### config.mk
export PLATFORM = asap7
export DESIGN_NAME = systolic_drain_collector
export DESIGN_NICKNAME = d
export VERILOG_FILES = /design/src/rtl/systolic_drain_collector.sv
export SDC_FILE = /design/constraint.sdc
export NUM_CORES = 1
export LEC_CHECK = 0
export BUFFER_PORTS_ARGS = -buffer_cell BUFx2_ASAP7_75t_R
export CAP_MARGIN = 25
export CORE_UTILIZATION = 60
export CORNER = BC
export CTS_CLUSTER_SIZE = 8
export DETAILED_ROUTE_END_ITERATION = 8
export PLACE_DENSITY = 0.84
export SLEW_MARGIN = 40
export SYNTH_ARGS = -nofsm -noshare
export SYNTH_HDL_FRONTEND = slang
export SYNTH_SLANG_ARGS = --single-unit
### constraint.sdc
# times in ps, capacitances in fF
create_clock -name clk -period 280 [get_ports clk]
set_input_delay 0 -clock clk [delete_from_list [all_inputs] [get_ports clk]]
set_output_delay 0 -clock clk [all_outputs]
set_load 10 [all_outputs]
### src/rtl/systolic_drain_collector.sv
// Walks drain_sel across NUM_PE PEs, buffers each accumulator, then streams the buffer out
// over valid/ready. Define DRAIN_CKSUM_EN to append a modular-sum checksum beat to each pass.
module systolic_drain_collector #(
   parameter int unsigned NUM_PE   = 4,
   parameter int unsigned DATA_W   = 8,
   parameter int unsigned READ_LAT = 1
) (
   input  logic                                          clk,
   input  logic                                          rst_n,
   input  logic                                          drain_start,
   input  logic [DATA_W-1:0]                             acc_in,
   output logic [((NUM_PE > 1) ? $clog2(NUM_PE) : 1)-1:0] drain_sel,
   output logic [DATA_W-1:0]                             out_data,
   output logic                                          out_valid,
   input  logic                                          out_ready,
   output logic                                          out_last,
   output logic                                          busy,
   output logic                                          done
);

   localparam int unsigned SW = (NUM_PE > 1) ? $clog2(NUM_PE) : 1;
   localparam int unsigned CW = $clog2(NUM_PE + READ_LAT + 1);
   localparam logic [CW-1:0] SCAN_END = CW'(NUM_PE + READ_LAT - 1);
   localparam logic [CW-1:0] PE_MAX   = CW'(NUM_PE - 1);
   localparam logic [SW-1:0] SEL_MAX  = SW'(NUM_PE - 1);
`ifdef DRAIN_CKSUM_EN
   localparam logic [CW-1:0] LAST_IDX      = CW'(NUM_PE);
   localparam logic          FIRST_IS_LAST = 1'b0;
`else
   localparam logic [CW-1:0] LAST_IDX      = PE_MAX;
   localparam logic          FIRST_IS_LAST = (NUM_PE == 1);
`endif

   typedef enum logic [1:0] {StIdle, StScan, StSend} state_t;

   state_t            state;
   logic [CW-1:0]     scan_cnt;
   logic [CW-1:0]     cap_cnt;
   logic [CW-1:0]     idx;
   logic [DATA_W-1:0] res_buf [NUM_PE];
`ifdef DRAIN_CKSUM_EN
   logic [DATA_W-1:0] sum;
`endif

   logic [CW-1:0]     scan_nxt;
   logic [CW-1:0]     idx_nxt;
   logic [DATA_W-1:0] next_beat;
   logic              cap_en;

   assign scan_nxt = scan_cnt + CW'(1);
   assign idx_nxt  = idx + CW'(1);

   // Captures trail drain_sel by READ_LAT cycles.
   generate
      if (READ_LAT == 0) begin : g_cap_now
         assign cap_en = 1'b1;
      end else begin : g_cap_lat
         assign cap_en = (scan_cnt >= CW'(READ_LAT));
      end
   endgenerate

   always_comb begin
      next_beat = res_buf[idx_nxt[SW-1:0]];
`ifdef DRAIN_CKSUM_EN
      if (idx_nxt == CW'(NUM_PE)) next_beat = sum;
`endif
   end

   always_ff @(posedge clk or negedge rst_n) begin
      if (!rst_n) begin
         state     <= StIdle;
         scan_cnt  <= '0;
         cap_cnt   <= '0;
         idx       <= '0;
         drain_sel <= '0;
         out_data  <= '0;
         out_valid <= 1'b0;
         out_last  <= 1'b0;
         busy      <= 1'b0;
         done      <= 1'b0;
         for (int i = 0; i < NUM_PE; i++) res_buf[i] <= '0;
`ifdef DRAIN_CKSUM_EN
         sum       <= '0;
`endif
      end else begin
         done <= 1'b0;
         case (state)
            StIdle: begin
               // A start coinciding with done belongs to the pass that just ended.
               if (drain_start && !done) begin
                  state     <= StScan;
                  busy      <= 1'b1;
                  scan_cnt  <= '0;
                  cap_cnt   <= '0;
                  drain_sel <= '0;
`ifdef DRAIN_CKSUM_EN
                  sum       <= '0;
`endif
               end
            end
            StScan: begin
               if (cap_en) begin
                  res_buf[cap_cnt[SW-1:0]] <= acc_in;
                  cap_cnt                  <= cap_cnt + CW'(1);
`ifdef DRAIN_CKSUM_EN
                  sum                      <= sum + acc_in;
`endif
               end
               if (scan_cnt == SCAN_END) begin
                  state     <= StSend;
                  drain_sel <= '0;
                  idx       <= '0;
                  out_valid <= 1'b1;
                  out_last  <= FIRST_IS_LAST;
                  // With one PE the first beat is the value being captured on this edge.
                  out_data  <= (cap_cnt == '0) ? acc_in : res_buf[0];
               end else begin
                  scan_cnt  <= scan_nxt;
                  drain_sel <= (scan_cnt < PE_MAX) ? scan_nxt[SW-1:0] : SEL_MAX;
               end
            end
            StSend: begin
               if (out_ready) begin
                  if (idx == LAST_IDX) begin
                     state     <= StIdle;
                     busy      <= 1'b0;
                     out_valid <= 1'b0;
                     out_last  <= 1'b0;
                     done      <= 1'b1;
                  end else begin
                     idx      <= idx_nxt;
                     out_data <= next_beat;
                     out_last <= (idx_nxt == LAST_IDX);
                  end
               end
            end
            default: state <= StIdle;
         endcase
      end
   end

endmodule
==> metrics.txt, run 1 <==
slowest CP cell OR3x1; asr flop ratio synth 100%; MaxCap Viol Count 0; CTS HTree Levels 3; Req. time, crit path 311 ps; hold crit path type primary input to flip-flop; Psw 0.715 mW; Sequential Power Share 35.6%; initial core utilization 61.7%; Int Pwr 1.12 mW; Die H 10.6 um; gate count of the mapped netlist 283; Synth cell types 29; first-pass GRT wire length 1310 um; routability cong. 0.540; CTS Buf Count 9; DRT Pass-1 Iters 4; fin cells 465; Crit Path Class flip-flop to flip-flop; Critical Path Fanout Max 17; main combinational cell family by area after synthesis compound AO/OA/AOI/OAI gates; Tmin final 254 ps; wire length on M3 381 um; Routed Antenna Nets 0; area occupied by multi-input gates 18.7 sq um; global route total overflow 0; largest net degree at the start of global routing 58; sequential area share after synthesis 49.1%; Yosys top cell area share 49.1%; maximum buffer depth of the clock tree 2; DR iter-0 viols 68; worst skew pair latency 44 ps; worst slack, placed 37.5 ps; worst setup margin 26.4 ps; critical path data arrival time 284 ps; vias per cell 6.64; Synth Flop Type DFFASRHQNx1; post-DR wirelength/cell 1.75 um; number of global-route vias before repair 2,652; CP cell instances INVx1 -> OR3x2 -> OR3x1 -> NAND2x1 -> OA21x2 -> BUFx2; Pwr Density 34,800 mW/mm^2; slew margin rel. 62.2%; synth top area cells DFFASRHQNx1 (49%), NAND2x1 (8.9%), OA21x2 (8.6%); Area Growth Syn to Fin 19.6%; Hold Violations, Final 0; adder-cell share of the synthesized area 0%; switch share 39.0%; Worst setup SP type flip-flop; top-count cell post-synth DFFASRHQNx1; routed length on M4 120 um; # nets final 411; mapped cell area 44.0 sq um; # setup viols final 0; CTS tree built; Post-CTS Setup Bufs 0; placed instance count 410; M2 wire length 290 um; clock share of power 13.1%; cell taking the most area after synthesis DFFASRHQNx1; total clock sinks 57; share of cells above drive strength 1 39.2%; clock transition at the registers of the reported paths 21 ps; setup_tns 0 ps; Clock Root Buffer BUFx2; WL final 812 um; DP HPWL 516 um; Leak 24.4 nW; worst IR drop on VDD 6520 uV; Worst-Margin Slew 121 ps; complex-gate fraction of the synthesized area 24.4%; Core Footprint 71.4 sq um; Reg area 21.6 sq um; filler cell count in the final layout 336; CP max stage delay 65 ps; ANT cells 0; syn avg cell area 0.156 sq um; Yosys warning total 1; Final Max Tran Viols 0; GRT Util Overall 9.33%; Comb power frac 51.3%; final worst-path cycle share 90.6%; Port-buffer cells 25; Rows 31; RSZ-0062 raised after global routing false; residual DRC count 0; Ports 26; xor and xnor area share after synthesis 1.09%; status finished clean; Yosys reg bits 57; via count 3,086; max frequency 3940 MHz; post-synthesis simple-gate area fraction 17.0%; Critical Path End Type flip-flop; Final Skew 3.22 ps; full die area 112 sq um; top cells by count, synth DFFASRHQNx1 (57), NAND2x1 (45), OA21x2 (37), INVx1 (26), AO21x1 (17); Pwr Total 1.83 mW; Die W 10.6 um
## metrics by stage
step / cell area, sq um / utilization, % / hold WS [ps]
global placement: 47.7 / 66.8 / 22.3
floorplan: 46.5 / - / -16.9
global route: 52.6 / 73.7 / 3.95
CTS: 51.6 / 72.2 / 0.0251
finish: 52.6 / 73.7 / 6.54
detailed placement: 47.7 / 66.8 / 22.5
## worst max-delay path: cells and delay by family (launching register included)
kind	cells	cell delay, ps
AOI/OAI and AO/OA	1	18
and+or+nand+nor	3	123
DFF	1	59
buffers and inverters	2	38
## cell usage in the layout, fill, tap and decap left out
master | synthesis | routed
AND4x1 | 2 | 2
AO32x1 | 1 | 1
BUFx3 | 1 | 1
INVx1 | 26 | 26
AND3x1 | 7 | 7
XOR2x2 | 2 | 2
BUFx12f | 4 | 1
OR3x1 | 14 | 14
BUFx16f | 0 | 1
BUFx2 | 5 | 73
NAND2x2 | 1 | 1
TIEHIx1 | 1 | 57
BUFx12 | 0 | 2
BUFx8 | 0 | 2
OA211x2 | 16 | 16
OR4x2 | 1 | 1
NAND2x1 | 45 | 45
OA22x2 | 8 | 8
AOI21x1 | 1 | 1
INVx3 | 0 | 1
OA21x2 | 37 | 37
AOI22x1 | 1 | 1
OAI21x1 | 5 | 5
AOI211x1 | 8 | 8
AO21x2 | 1 | 1
AO21x1 | 17 | 17
OR2x2 | 2 | 2
XNOR2x2 | 1 | 1
AND2x2 | 7 | 7
OR3x2 | 1 | 1
NOR2x1 | 4 | 4
DFFASRHQNx1 | 57 | 57
## sequential cells by signal, summed over array words and instances, names as in the netlist
name       count
scan_cnt       3
res_buf       32
done           1
cap_cnt        3
drain_sel      2
out_last       1
idx            3
out_valid      1
busy           1
state          2
out_data       8
## power groups by stage
stage	registers [mW]	clock network, mW	logic, mW
after floorplan	0.628	0	0.903
after global routing	0.661	0.251	0.979
after CTS	0.651	0.239	0.934
after detailed placement	0.659	0	0.901
final	0.652	0.240	0.941
after global placement	0.657	0	0.891
## logic make-up after synthesis
kind of cell           after synthesis
AO/OA/AOI/OAI                       95
XOR/XNOR                             3
buffers and inverters               43
flip-flops                          57
other                                1
AND/OR/NAND/NOR                     84
## per-layer routing
layer | share of wire [%] | track usage [%]
M2 | 36 | 24.0
M3 | 47 | 16.7
M4 | 15 | 2.56
M5 | 2.3 | 2.89
M6 | 0 | 0
M7 | 0 | 0
## worst paths after layout
path                              startpoint  slack, ps  depth (start not counted)            to
min in group asynchronous              rst_n         11                          6   out_data[0]
worst min-delay path             drain_start          7                          5      state[0]
worst max register to register      state[1]         26                          6   res_buf[23]
max in group asynchronous              rst_n        220                          7    res_buf[7]
worst min register to register  drain_sel[0]         38                          1  drain_sel[0]
worst max-delay path                state[1]         26                          6   res_buf[23]
## cell type report
class	count	share of cell area, %
Sequential cell	57	41.0
Multi-Input combinational cell	182	35.6
Timing Repair Buffer	66	10.0
Tie cell	57	4.74
Tap cell	62	3.43
Clock buffer	14	2.94
Inverter	26	2.16
Clock inverter	1	0.138
## repair_timing
action,CTS,global route
endpoints found under the setup margin,0,0
endpoints found under the hold margin,90,45
gates resized for setup,0,0
hold buffers,31,7
Power figures use the tool's default switching activity.
==> run 2: changes to the inputs <==
--- a/config.mk
+++ b/config.mk
@@ -7,11 +7,11 @@
 export LEC_CHECK = 0
 export BUFFER_PORTS_ARGS = -buffer_cell BUFx2_ASAP7_75t_R
 export CAP_MARGIN = 25
-export CORE_UTILIZATION = 60
+export CORE_UTILIZATION = 55
 export CORNER = BC
 export CTS_CLUSTER_SIZE = 8
 export DETAILED_ROUTE_END_ITERATION = 8
-export PLACE_DENSITY = 0.84
+export PLACE_DENSITY = 0.79
 export SLEW_MARGIN = 40
 export SYNTH_ARGS = -nofsm -noshare
 export SYNTH_HDL_FRONTEND = slang
==> run 2 against run 1 <==
  * Critical path depth did not move
  * Die area rose by 7.3%
  * Clock-buffer cell count rose by 1
  * First-iteration DRC count fell by 10%
  * Via count rose by 1.6%
  * Sequential cell count did not move
  * Register-to-register slack got worse by 3 ps
  * Wire length rose by 1.5%
  * Clock power rose by 13%
  * Final cell count rose by 0.86%
  * Power rose by 2.5%
  * Core utilization fell by 4.9 points
  * Largest power group unchanged
==> metrics.txt, run 2 (synthesized netlist as in run 1, its figures left out) <==
number of flip-flops in the largest register 32; clock share of power 14.5%; r2r startpoint state[1]; Leak 24.7 nW; CTS HTree Levels 3; share of cells above drive strength 1 39.5%; clock transition at the registers of the reported paths 21 ps; largest net degree at the start of global routing 58; WL final 824 um; total clock sinks 57; Clock Root Buffer BUFx2; Final Max Tran Viols 0; worst-case reg-to-reg path depth 6; biggest regs res_buf (32), out_data (8); Die H 10.9 um; # nets final 413; Worst setup SP type flip-flop; maximum buffer depth of the clock tree 2; setup_tns 0 ps; Critical Path Fanout Max 16; RR Endpoint res_buf[10]; M2 wire length 294 um; CP cell instances INVx1 -> OR3x2 -> OR3x1 -> NAND2x1 -> OA21x2 -> BUFx2; via count 3,134; Post-CTS Setup Bufs 0; post-DR wirelength/cell 1.76 um; initial core utilization 57.2%; Final Skew 3.27 ps; switch share 38.3%; MaxCap Viol Count 0; Psw 0.721 mW; critical path data arrival time 289 ps; Comb power frac 50.9%; Sequential Power Share 34.6%; Worst Setup EP res_buf[10]; slowest CP cell OR3x1; number of global-route vias before repair 2,746; DRT Pass-1 Iters 3; Crit Path Class flip-flop to flip-flop; routed length on M4 124 um; first-pass GRT wire length 1320 um; CTS Buf Count 9; worst IR drop on VDD 7190 uV; ANT cells 0; Critical Path End Type flip-flop; worst skew pair latency 44 ps; final worst-path cycle share 91.6%; Pwr Total 1.88 mW; full die area 120 sq um; hold slack 6.33 ps; wire length on M3 387 um; CP max stage delay 63 ps; Req. time, crit path 312 ps; DR iter-0 viols 61; area occupied by multi-input gates 18.7 sq um; residual DRC count 0; vias per cell 6.68; CTS tree built; Core Footprint 77.0 sq um; Int Pwr 1.16 mW; DP HPWL 530 um; Area Growth Syn to Fin 20.4%; Ports 26; global route total overflow 0; hold crit path type primary input to flip-flop; Pwr Density 35,400 mW/mm^2; filler cell count in the final layout 391; status finished clean; Die W 10.9 um; GRT Util Overall 8.63%; Reg with most FFs res_buf; Rows 32; highest-count cells in the layout ignoring fill and taps BUFx2 (73), DFFASRHQNx1 (57), TIEHIx1 (57); Tmin final 256 ps; commonest non-fill, non-tap cell in the layout BUFx2; slew margin rel. 62.4%; fin cells 469; placed instance count 413; max frequency 3900 MHz; CTS resizes 0; Port-buffer cells 25; hold_buf cts 34; RSZ-0062 raised after global routing false; Hold Path Depth 5; Hold Violations, Final 0; Worst-Margin Slew 120 ps; Routed Antenna Nets 0; Critical path origin state[1]; # setup viols final 0; Reg area 21.6 sq um; routability cong. 0.555; worst reg2reg setup slack 24 ps
## run 2: changes by cell type in the layout (fill, tap and decap cells not counted), sizes merged
| cell | delta |
|---|---|
| BUF | +3 |
| INV | -1 |
## run 2: area by class of cell
cell class | count | share of cell area (%)
multi-input combinational | 182 | 35.3
clock buffer | 15 | 3.55
tap | 64 | 3.52
timing repair buffer | 68 | 10.0
sequential | 57 | 40.8
inverter | 26 | 2.15
tie | 57 | 4.70
## run 2: power groups by stage
stage | Sequential [mW] | Clock (mW) | Combinational [mW]
final | 0.650 | 0.272 | 0.957
after global routing | 0.659 | 0.281 | 0.991
after CTS | 0.649 | 0.272 | 0.948
after detailed placement | 0.658 | 0 | 0.907
after global placement | 0.656 | 0 | 0.897
after floorplan | 0.628 | 0 | 0.903
## run 2: layer usage
layer	up-vias	track usage [%]	part of all wire (%)
M2	1704	20.8	36
M6	0	0	0
M1	1144	-	-
M4	25	3.59	15
M7	-	0	0
M3	261	15.8	47
M5	0	2.42	2.2
## run 2: worst max-delay path: cells and delay by family, from the launching register on
family | cells | cell delay, ps
simple gates | 3 | 123
flops | 1 | 60
buf+inv | 2 | 38
compound gates | 1 | 18
## run 2: how the worst min path moves through the flow
| stage | from | endpoint | slack [ps] |
|---|---|---|---|
| after floorplan | rst_n | busy | -17 |
| after global placement | acc_in[1] | res_buf[25] | 22 |
| after detailed placement | acc_in[1] | res_buf[25] | 22 |
| after CTS | acc_in[7] | res_buf[7] | 0.4 |
| after global routing | out_ready | out_last | 4 |
| final | drain_start | state[0] | 6 |
## run 2: stage by stage
stage,area [sq um],utilization [%],worst slack (ps)
global route,53.0,68.9,16.9
detailed placement,47.8,62.1,43.8
floorplan,46.5,-,76.1
finish,53.0,68.9,23.5
CTS,52.2,67.8,29.1
global placement,47.8,62.1,47.5
==> run 3: changes to the inputs <==
--- a/config.mk
+++ b/config.mk
@@ -7,6 +7,7 @@
 export LEC_CHECK = 0
 export BUFFER_PORTS_ARGS = -buffer_cell BUFx2_ASAP7_75t_R
 export CAP_MARGIN = 25
+export CORE_ASPECT_RATIO = 0.75
 export CORE_UTILIZATION = 55
 export CORNER = BC
 export CTS_CLUSTER_SIZE = 8
==> run 3 against run 2 <==
  * First-iteration DRC count down 31%
  * Die area up 0.31%
  * Non-clock buffer count up 1
  * Final cell count down 1.5%
  * Critical path depth unchanged
  * Clock skew up 0.33 ps
  * Highest routed layer unchanged
  * Register-to-register slack about the same
  * Setup slack worse by 0.38 ps
  * Critical path type unchanged
==> metrics.txt, run 3 (synthesized netlist as in run 1, its figures left out) <==
global route total overflow 0; GR Util M3 15.4%; total clock sinks 57; final worst-path cycle share 91.7%; Hold Violations, Final 0; post-DR wirelength/cell 1.79 um; highest-count cells in the layout ignoring fill and taps BUFx2 (74), DFFASRHQNx1 (57), TIEHIx1 (57); GR Util M2 22.1%; DP HPWL 547 um; # setup viols final 0; critical path data arrival time 288 ps; r2r startpoint state[1]; GRT Util Overall 8.75%; Critical Path Fanout Max 17; fin cells 462; Rows 28; clock transition at the registers of the reported paths 24 ps; first-pass GRT wire length 1330 um; setup_tns 0 ps; CTS Buf Count 9; Util after Layout 68.2%; Ports 26; CTS HTree Levels 3; Area Growth Syn to Fin 20.1%; hold slack 4.80 ps; vias per cell 6.55; share of cells above drive strength 1 39.7%; hold crit path type primary input to flip-flop; Die H 9.75 um; commonest non-fill, non-tap cell in the layout BUFx2; GR Util M4 3.93%; worst IR drop on VDD 10,700 uV; DR iter-0 viols 42; filler cell count in the final layout 412; Critical Path End Type flip-flop; slew margin rel. 62.8%; Pwr Density 35,300 mW/mm^2; CTS tree built; largest net degree at the start of global routing 58; Die W 12.3 um; RR Endpoint res_buf[20]; number of global-route vias before repair 2,683; Worst setup SP type flip-flop; maximum buffer depth of the clock tree 2; min-delay src out_ready; worst reg2reg setup slack 23 ps; Hold Path Depth 5; Routed Antenna Nets 0; post-route cell area 52.9 sq um; Post-CTS Setup Bufs 0; # nets final 414; Worst-Margin Slew 119 ps; ANT cells 0; Req. time, crit path 311 ps; Final Skew 3.60 ps; worst skew pair latency 45 ps; Final Max Tran Viols 0; RSZ-0062 raised after global routing false; Core Footprint 77.6 sq um; Leak 24.8 nW; initial core utilization 56.8%; Clock Root Buffer BUFx2; Crit Path Class flip-flop to flip-flop; placed instance count 405; placed cell area 47.6 sq um; biggest regs res_buf (32), out_data (8); max frequency 3890 MHz; WL final 826 um; residual DRC count 0; hold endpoint idx[1]; worst-case reg-to-reg path depth 6; status finished clean; MaxCap Viol Count 0; busiest grt layer M2; Tmin final 257 ps; Reg with most FFs res_buf; DRT Pass-1 Iters 4; Port-buffer cells 25; number of flip-flops in the largest register 32; routability cong. 0.548; full die area 120 sq um; via count 3,025
-- run 3: what timing repair did --
action	CTS	global route
resized for setup	0	0
hold buffers	36	4
hold endpoints to repair	97	19
-- run 3: per-layer routing --
layer  vias up  wire, um
M1        1146         -
M2        1644       308
M3         211       377
M4          24       125
M5           0        15
M6           0         0
M7           -         0
-- run 3: worst max path at each step --
stage | from | to | slack (ps) | cells after the start
finish | state[1] | res_buf[20] | 23 | 6
global route | state[1] | res_buf[20] | 22 | 6
CTS | state[1] | res_buf[17] | 29 | 6
detailed placement | state[1] | res_buf[18] | 45 | 5
global placement | state[1] | res_buf[17] | 50 | 5
floorplan | state[1] | cap_cnt[2] | 76 | 6
-- run 3: stage by stage --
stage	worst slack [ps]	power, mW
2_1_floorplan	76.1	1.53
3_3_place_gp	49.8	1.55
3_5_place_dp	44.8	1.56
4_1_cts	28.9	1.86
5_1_grt	22.0	1.92
6_report	23.2	1.87
-- run 3: report_power, final --
part	internal [mW]	total (mW)	leakage [nW]	switching [mW]
Clock	0.143	0.262	1.45	0.118
Combinational	0.482	0.957	16.6	0.474
Sequential	0.516	0.649	6.69	0.132
Total	1.14	1.87	24.8	0.725
-- run 3: final cells by class --
cell class / count / area, sq um / area share (%)
clock buffer: 13 / 1.59 / 3.01
clock inverter: 2 / 0.190 / 0.359
inverter: 26 / 1.14 / 2.15
multi-input combinational: 182 / 18.7 / 35.4
sequential: 57 / 21.6 / 40.9
tap: 56 / 1.63 / 3.09
tie: 57 / 2.49 / 4.72
timing repair buffer: 69 / 5.50 / 10.4
-- run 3: critical path: stages (launching register included) --
cell and delay [ps]:
DFFASRHQNx1 60, INVx1 25, OR3x2 38, OR3x1 64
NAND2x1 20, OA21x2 18, BUFx2 13
